## src/rtl/fifo_tx_serializer.sv

```systemverilog
// fifo_tx_serializer: pops bytes from a synchronous FIFO and sends each
// as a UART-style frame (start, data LSB-first, [even parity], stop).
// Optional feature macro: TX_PARITY_EN (adds an even-parity bit).
// Ports:
//   i_clk, i_rst_n      clock, synchronous active-low reset
//   i_tx_en             permit starting a new frame (sampled in IDLE)
//   i_fifo_empty        FIFO has no data
//   o_fifo_rd_en        one-cycle pop request
//   i_fifo_rd_data      FIFO read data, valid the cycle after the pop
//   o_tx_serial         serial line, idle high
//   o_busy              high from FETCH through the last STOP cycle
//   o_frame_done        pulse in the last STOP cycle
module fifo_tx_serializer #(
    parameter int DATA_W       = 8,
    parameter int CLKS_PER_BIT = 4
) (
    input  logic              i_clk,
    input  logic              i_rst_n,
    input  logic              i_tx_en,
    input  logic              i_fifo_empty,
    output logic              o_fifo_rd_en,
    input  logic [DATA_W-1:0] i_fifo_rd_data,
    output logic              o_tx_serial,
    output logic              o_busy,
    output logic              o_frame_done
);

    localparam int DIV_W =
        (CLKS_PER_BIT > 1) ? $clog2(CLKS_PER_BIT) : 1;
    localparam int BIT_W = $clog2(DATA_W + 1);
    localparam logic [DIV_W-1:0] DIV_LAST =
        DIV_W'(CLKS_PER_BIT - 1);
    localparam logic [BIT_W-1:0] BIT_LAST =
        BIT_W'(DATA_W - 1);

`ifdef TX_PARITY_EN
    typedef enum logic [2:0] {
        S_IDLE,
        S_FETCH,
        S_LOAD,
        S_START,
        S_DATA,
        S_PARITY,
        S_STOP
    } state_t;
`else
    typedef enum logic [2:0] {
        S_IDLE,
        S_FETCH,
        S_LOAD,
        S_START,
        S_DATA,
        S_STOP
    } state_t;
`endif

    state_t            r_state;
    logic [DIV_W-1:0]  r_div;
    logic [BIT_W-1:0]  r_bit;
    logic [DATA_W-1:0] r_shift;
    logic              r_tx;
    logic              r_rd_en;
    logic              r_busy;
    logic              r_done;
`ifdef TX_PARITY_EN
    logic              r_par;
`endif

    state_t            w_state_nxt;
    logic [DIV_W-1:0]  w_div_nxt;
    logic [BIT_W-1:0]  w_bit_nxt;
    logic [DATA_W-1:0] w_shift_nxt;
    logic              w_div_end;
    logic              w_tx_nxt;
    logic              w_done_nxt;

    assign w_div_end = (r_div == DIV_LAST);

    always_comb begin
        w_state_nxt = r_state;
        w_div_nxt   = r_div;
        w_bit_nxt   = r_bit;
        w_shift_nxt = r_shift;
        unique case (r_state)
            S_IDLE: begin
                if (i_tx_en && !i_fifo_empty)
                    w_state_nxt = S_FETCH;
            end
            S_FETCH: w_state_nxt = S_LOAD;
            S_LOAD: begin
                w_state_nxt = S_START;
                w_shift_nxt = i_fifo_rd_data;
            end
            S_START: begin
                if (w_div_end)
                    w_state_nxt = S_DATA;
                else
                    w_div_nxt = r_div + 1'b1;
            end
            S_DATA: begin
                if (w_div_end) begin
                    w_div_nxt   = '0;
                    w_shift_nxt = r_shift >> 1;
                    if (r_bit == BIT_LAST) begin
`ifdef TX_PARITY_EN
                        w_state_nxt = S_PARITY;
`else
                        w_state_nxt = S_STOP;
`endif
                    end else begin
                        w_bit_nxt = r_bit + 1'b1;
                    end
                end else begin
                    w_div_nxt = r_div + 1'b1;
                end
            end
`ifdef TX_PARITY_EN
            S_PARITY: begin
                if (w_div_end)
                    w_state_nxt = S_STOP;
                else
                    w_div_nxt = r_div + 1'b1;
            end
`endif
            S_STOP: begin
                if (w_div_end)
                    w_state_nxt = S_IDLE;
                else
                    w_div_nxt = r_div + 1'b1;
            end
            default: w_state_nxt = S_IDLE;
        endcase

        if (w_state_nxt != r_state)
            w_div_nxt = '0;
        if (w_state_nxt != S_DATA)
            w_bit_nxt = '0;
    end

    // Outputs are registered, so they are decoded from the next state.
    always_comb begin
        w_tx_nxt = 1'b1;
        unique case (w_state_nxt)
            S_START: w_tx_nxt = 1'b0;
            S_DATA:  w_tx_nxt = w_shift_nxt[0];
`ifdef TX_PARITY_EN
            S_PARITY: w_tx_nxt = r_par;
`endif
            default: w_tx_nxt = 1'b1;
        endcase
        w_done_nxt = (w_state_nxt == S_STOP) &&
                     (w_div_nxt == DIV_LAST);
    end

    always_ff @(posedge i_clk) begin
        if (!i_rst_n) begin
            r_state <= S_IDLE;
            r_div   <= '0;
            r_bit   <= '0;
            r_shift <= '0;
            r_tx    <= 1'b1;
            r_rd_en <= 1'b0;
            r_busy  <= 1'b0;
            r_done  <= 1'b0;
        end else begin
            r_state <= w_state_nxt;
            r_div   <= w_div_nxt;
            r_bit   <= w_bit_nxt;
            r_shift <= w_shift_nxt;
            r_tx    <= w_tx_nxt;
            r_rd_en <= (w_state_nxt == S_FETCH);
            r_busy  <= (w_state_nxt != S_IDLE);
            r_done  <= w_done_nxt;
        end
    end

`ifdef TX_PARITY_EN
    always_ff @(posedge i_clk) begin
        if (!i_rst_n)
            r_par <= 1'b0;
        else if (r_state == S_LOAD)
            r_par <= ^i_fifo_rd_data;
    end
`endif

    assign o_fifo_rd_en = r_rd_en;
    assign o_tx_serial  = r_tx;
    assign o_busy       = r_busy;
    assign o_frame_done = r_done;

endmodule

```

## config.mk

```make
export PLATFORM = asap7
export DESIGN_NAME = fifo_tx_serializer
export DESIGN_NICKNAME = d
export VERILOG_FILES = /design/src/rtl/fifo_tx_serializer.sv
export SDC_FILE = /design/constraint.sdc
export NUM_CORES = 1
export LEC_CHECK = 0
export ABC_AREA = 1
export BUFFER_PORTS_ARGS = -buffer_cell BUFx2_ASAP7_75t_R
export CORE_MARGIN = 0.5
export CORE_UTILIZATION = 50
export CORNER = TC
export CTS_CLUSTER_DIAMETER = 5
export DETAILED_ROUTE_END_ITERATION = 16
export HOLD_SLACK_MARGIN = 12.0
export PLACE_DENSITY = 0.72
export SETUP_SLACK_MARGIN = 20.0
export SLEW_MARGIN = 20
export SYNTH_ARGS = -nofsm -noshare
export SYNTH_HDL_FRONTEND = slang
export SYNTH_SLANG_ARGS = --single-unit
```

## constraint.sdc

```tcl
# times in ps, capacitances in fF
create_clock -name i_clk -period 270 [get_ports i_clk]
set_input_delay 54 -clock i_clk [delete_from_list [all_inputs] [get_ports i_clk]]
set_output_delay 54 -clock i_clk [all_outputs]
set_load 2 [all_outputs]
```

; ---- Yosys cells after proc, flatten, opt, wreduce, memory -nomap -nowiden
; Index checks and enable logic that the tools add are counted.
[op_classes]
n_mux = 13
eq_ne = 15
bitwise_logic = 2
n_reduce_logical = 10
n_addsub = 2
[op_table]
columns = op, count
row1 = 3-bit case mux with 6 select lines, 1
row2 = 8-bit case mux with 2 select lines, 1
row3 = 3-bit 2-to-1 mux, 5
row4 = "3-bit equality test, second input constant", 4
row5 = "3-bit by 2-bit equality test with 1-bit output, second input constant", 3
row6 = 8-bit 2-to-1 mux, 1
row7 = "3-bit by 1-bit equality test with 1-bit output, second input constant", 2
row8 = 2-bit 2-to-1 mux, 3
row9 = "4-bit by 1-bit adder with 4-bit output, second input constant", 1
row10 = "2-bit equality test, second input constant", 2
row11 = "4-bit by 3-bit equality test with 1-bit output, second input constant", 1
row12 = 2-bit case mux with 2 select lines, 1
row13 = 2-bit OR reduction, 2
row14 = 3-bit zero test, 1
row15 = 3-bit != test, 1
row16 = "3-bit != test, second input constant", 1
row17 = 3-bit AND reduction, 1
row18 = 3-bit nonzero test, 1
row19 = "2-bit by 1-bit adder with 2-bit output, second input constant", 1
row20 = 1-bit logical AND, 2
row21 = "2-bit != test, second input constant", 1
row22 = 1-bit NOT, 2
row23 = 1-bit case mux with 2 select lines, 1
row24 = 2-bit AND reduction, 1
row25 = other kinds (2), 2
[totals]
inputBits = 12
output_inout_bits = 4
register_bits = 21

; ---- Longest topological paths before layout
[logic_depth]
ltp_word = 8
mapped_depth = 9
mapped_depth_nobuf = 9

; ---- Worst setup path after synthesis
; Ideal clock, no wire load.
[synth_timing]
path_type = flip-flop to flip-flop
from = reg r_state[1]
to = reg r_tx (netlist: o_tx_serial)
path_stages_with_launch = 8
period_less_slack_ps = 255.0
setup_time_ps = 20.5
t_arrival_ps = 234.6
setup_slack_ps = 15.0
n_path_buf = 0
path_cell_list = DFFHQNx1 > INVx1 > NAND2x1 > NOR2x1 > OR3x1 > NAND2x1 > NAND2x1 > NAND2x1
[synth_between]
elab_chain_len = 5
word_cells_on_any_way = 16
classes_between = eq/ne (7) / mux (8) / reduce/logical (1)
[synth_lines]
columns = element, line_no
row1 = from (decl), 57  ; state_t r_state;
row2 = from (signal assigned), 166  ; r_state <= w_state_nxt;
row3 = 3-bit 2-to-1 mux, 104  ; if (r_bit == BIT_LAST) begin
row4 = 3-bit 2-to-1 mux, 101  ; if (w_div_end) begin
row5 = 3-bit case mux with 6 select lines, 84  ; unique case (r_state)
row6 = 3-bit equality test / 3-bit by 2-bit equality test with 1-bit output (equally long branches), 143  ; unique case (w_state_nxt)
row7 = 1-bit case mux with 2 select lines (*), 143
row8 = to (signal assigned), 170  ; r_tx <= w_tx_nxt;
row9 = to (decl), 61  ; logic r_tx;
; Mark *: on every way between the ends. The rest lies on a longest branch, timed or not.
; A chain may end at the register's enable or synchronous reset.

; ---- Final worst setup path
; Ends and elaborated chain as after synthesis.

==> impl_metrics.csv <==
group,metric,value,unit
run_status,outcome,"finished, final reports clean",
pwr,peakVddDrop,7.41,mV
timing,fin_crit,250,ps
timing,final.setup.tns,0,ps
critical_path,cp_slowest_cell,"DFFHQNx1",
timing,finClkSkew,4.36,ps
critical_path,cp-end-kind,"flip-flop",
global_routing,grt_pass1_vias,1130,
critical_path,crit_arrival,287,ps
pwr,p_comb_share,16.9,%
job,cap_violations,0,
synthesis,synth-seq-cells,21,
die,die_width,6.77,um
global_routing,track_usage,8.30,%
timing,setup_slack,19.7,ps
die,core,32.5,sq um
cells_and_area,area_delta_synth_final,26.2,%
critical_path,crit_fanout,7,
pwr,p_int,0.161,mW
critical_path,crit_chain,"NAND2x1 -> NOR2x2 -> NAND2x2 -> INVx3 -> OR3x1 -> NAND2x1 -> NAND2x1 -> NAND2x1",
synthesis,syn_avg_cell_area,0.123,sq um
critical_path,max_stage_delay,76,ps
cells_and_area,num-fill-cells,168,
timing,period_share,92.7,%
pwr,switching_share,24.4,%
detailed_routing,drt-total-wl,264,um
die,num_rows,21,
detailed_routing,dr.pass1.iters,2,
die,die_area,45.8,sq um
cells_and_area,nets,177,
critical_path,cp-start-kind,"flip-flop",
placement,gp_congestion,0.483,
placement,dp_slack,10.8,ps
placement,io_buffers,15,
global_routing,grt_max_degree,14,
timing,hold_viol,0,
clock_tree,root_buffer,"BUFx2",
detailed_routing,vias_per_cell,5.61,
synthesis,synth_cells,135,
clock_tree,clock_latency,49,ps
detailed_routing,vias,1155,
clock_tree,cts_tree,"built",
global_routing,grt_overflow_total,0,
synthesis,ys_seq_area_share,36.8,%
synthesis,yosysWarnings,1,
detailed_routing,drt.antenna.violating_nets,0,
synthesis,syn-num-nets,147,
worst_hold_path,hp-class,"in -> reg",
clock_tree,clkSlewWorstSetupHoldPaths,39,ps
die,num_io_pins,16,
placement,dp_cells,194,
cells_and_area,num_antenna_cells,0,
clock_tree,cts_buffers,3,
placement,dp_hpwl,206,um
clock_tree,clock_path_buffers,2,
synthesis,synthTopCellsByArea,"DFFHQNx1, NOR2x1, INVx1",
cells_and_area,instances_no_fill,206,
synthesis,synth.cell_area,16.7,sq um
pwr,clockPowerShare,36.9,%
timing,slew_violations,0,
detailed_routing,drt_first_iter_violations,35,
timing,fmaxAchievable,4000,MHz
clock_tree,cts_sinks,21,
die,die_y,6.77,um
pwr,p_leak,19.8,nW
cells_and_area,drive_gt1_share,41.5,%
clock_tree,htreeDepth,1,
timing,setup_violations,0,
critical_path,worstSetupPathType,"reg -> reg",
synthesis,synth_top_area_cell,"DFFHQNx1",
global_routing,grt_pass1_wl,465,um
pwr,powerDensity,10200,nW/um^2
synthesis,synth_cell_types,26,
synthesis,yosysTopAreaCellShare,36.8,%
detailed_routing,wl_per_cell,1.28,um
critical_path,crit_path_frequent_cell,"NAND2x1",
cells_and_area,final_core_util,64.7,%
die,start_util,51.3,%
detailed_routing,drc_errors,0,
timing,rsz0062_at_grt,"yes",
pwr,power.switching,0.0522,mW
timing,worstMarginPinSlew,55.8,ps
pwr,p_seq_share,46.2,%
timing,relSlewSlack,82.5,%
timing,fin_hold_ws,27.1,ps
critical_path,required,307,ps
[cells in the mapped netlist]
library cell	instances
OA21x2	6
NAND3x1	2
NAND2x1	10
AND4x1	1
OAI21x1	6
BUFx6f	1
NOR3x1	2
AO22x1	1
AOI21x1	3
AO32x1	6
BUFx2	1
AOI22x1	1
NOR2x2	3
XOR2x2	3
XOR2x1	1
DFFHQNx1	21
INVx1	25
NOR2x1	16
OAI22x1	1
OR3x1	4
AO21x1	4
AND3x1	2
OR4x1	1
AND2x2	11
BUFx3	1
NAND2x2	2
[per-layer routing]
layer	routed length, um	share of wire [%]	global-route usage (%)
M2	112	42	19.2
M3	134	51	16.8
M4	10	3.8	1.83
M5	6	2.3	2.80
M6	0	0	0
M7	0	0	0
[state kept, by name, summed over array words and instances (netlist names)]
signal and count:
o_busy 1, o_fifo_rd_en 1, o_frame_done 1, o_tx_serial 1, r_bit 4, r_div 2, r_shift 8, r_state 3
[final cells by class]
cell class	count	area (sq um)	area share [%]
clock buffer	4	0.656	3.12
timing repair buffer	28	2.29	10.9
inverter	25	1.18	5.62
tap	42	1.22	5.83
sequential	21	6.12	29.1
multi-input combinational	86	9.54	45.4
[final timing paths]
| path | start | end | slack (ps) | cells past startpoint |
|---|---|---|---|---|
| setup / recovery | r_state[1]$_SDFF_PN0_ | o_tx_serial$_SDFF_PN1_ | 20 | 8 |
| hold / removal | i_fifo_empty | o_fifo_rd_en$_SDFF_PN0_ | 27 | 3 |
| setup reg to reg | r_state[1]$_SDFF_PN0_ | o_tx_serial$_SDFF_PN1_ | 20 | 8 |
| hold reg to reg | r_bit[3]$_SDFFE_PP0P_ | r_bit[2]$_SDFFE_PP0P_ | 71 | 2 |
[what timing repair did]
action	in CTS	in global routing
hold buffers	0	0
pin swaps	5	1
setup buffers	7	1
gates resized for setup	6	1
endpoints found under the setup margin	13	11
[critical path, delay by kind of cell (launching register included)]
family        cells  cell delay [ps]
flops             1               76
simple gates      7              141
buf+inv           1               19
[cells by family (layout without fill, tap and decap cells)]
kind of cell	count (synthesis)	after routing	share of synthesized area [%]
simple gates	54	54	32.0
xor+xnor	4	4	3.94
compound gates	28	28	18.8
buf+inv	28	57	8.41
flops	21	21	36.8
[power groups by stage]
stage / combinational (mW) / sequential (mW) / clock [mW]
6_report: 0.0360 / 0.0988 / 0.0789
5_1_grt: 0.0380 / 0.0990 / 0.0821
4_1_cts: 0.0351 / 0.0988 / 0.0796
3_5_place_dp: 0.0321 / 0.103 / 0
2_1_floorplan: 0.0248 / 0.103 / 0
3_3_place_gp: 0.0317 / 0.103 / 0
[cell usage in the layout, fill, tap and decap left out, types with 2 or more instances in the layout]
cell	Yosys	final
OA21x2	6	6
NAND3x1	2	2
BUFx2	1	18
OR3x1	4	4
DFFHQNx1	21	21
INVx2	0	4
AOI21x1	3	3
NOR2x1	16	12
OAI21x1	6	6
AND2x2	11	10
INVx1	25	20
AND3x1	2	2
NAND2x2	2	4
NOR2x2	3	7
NOR3x1	2	2
XOR2x2	3	3
NAND2x1	10	8
AO21x1	4	4
BUFx3	1	12
AO32x1	6	6
[per-stage QoR]
step	area (sq um)	power (mW)
final	21.0	0.214
after global routing	21.0	0.219
after CTS	20.9	0.213
after detailed placement	19.4	0.135
after floorplan	16.9	0.128
after global placement	19.4	0.135
Power figures use the tool's default switching activity.
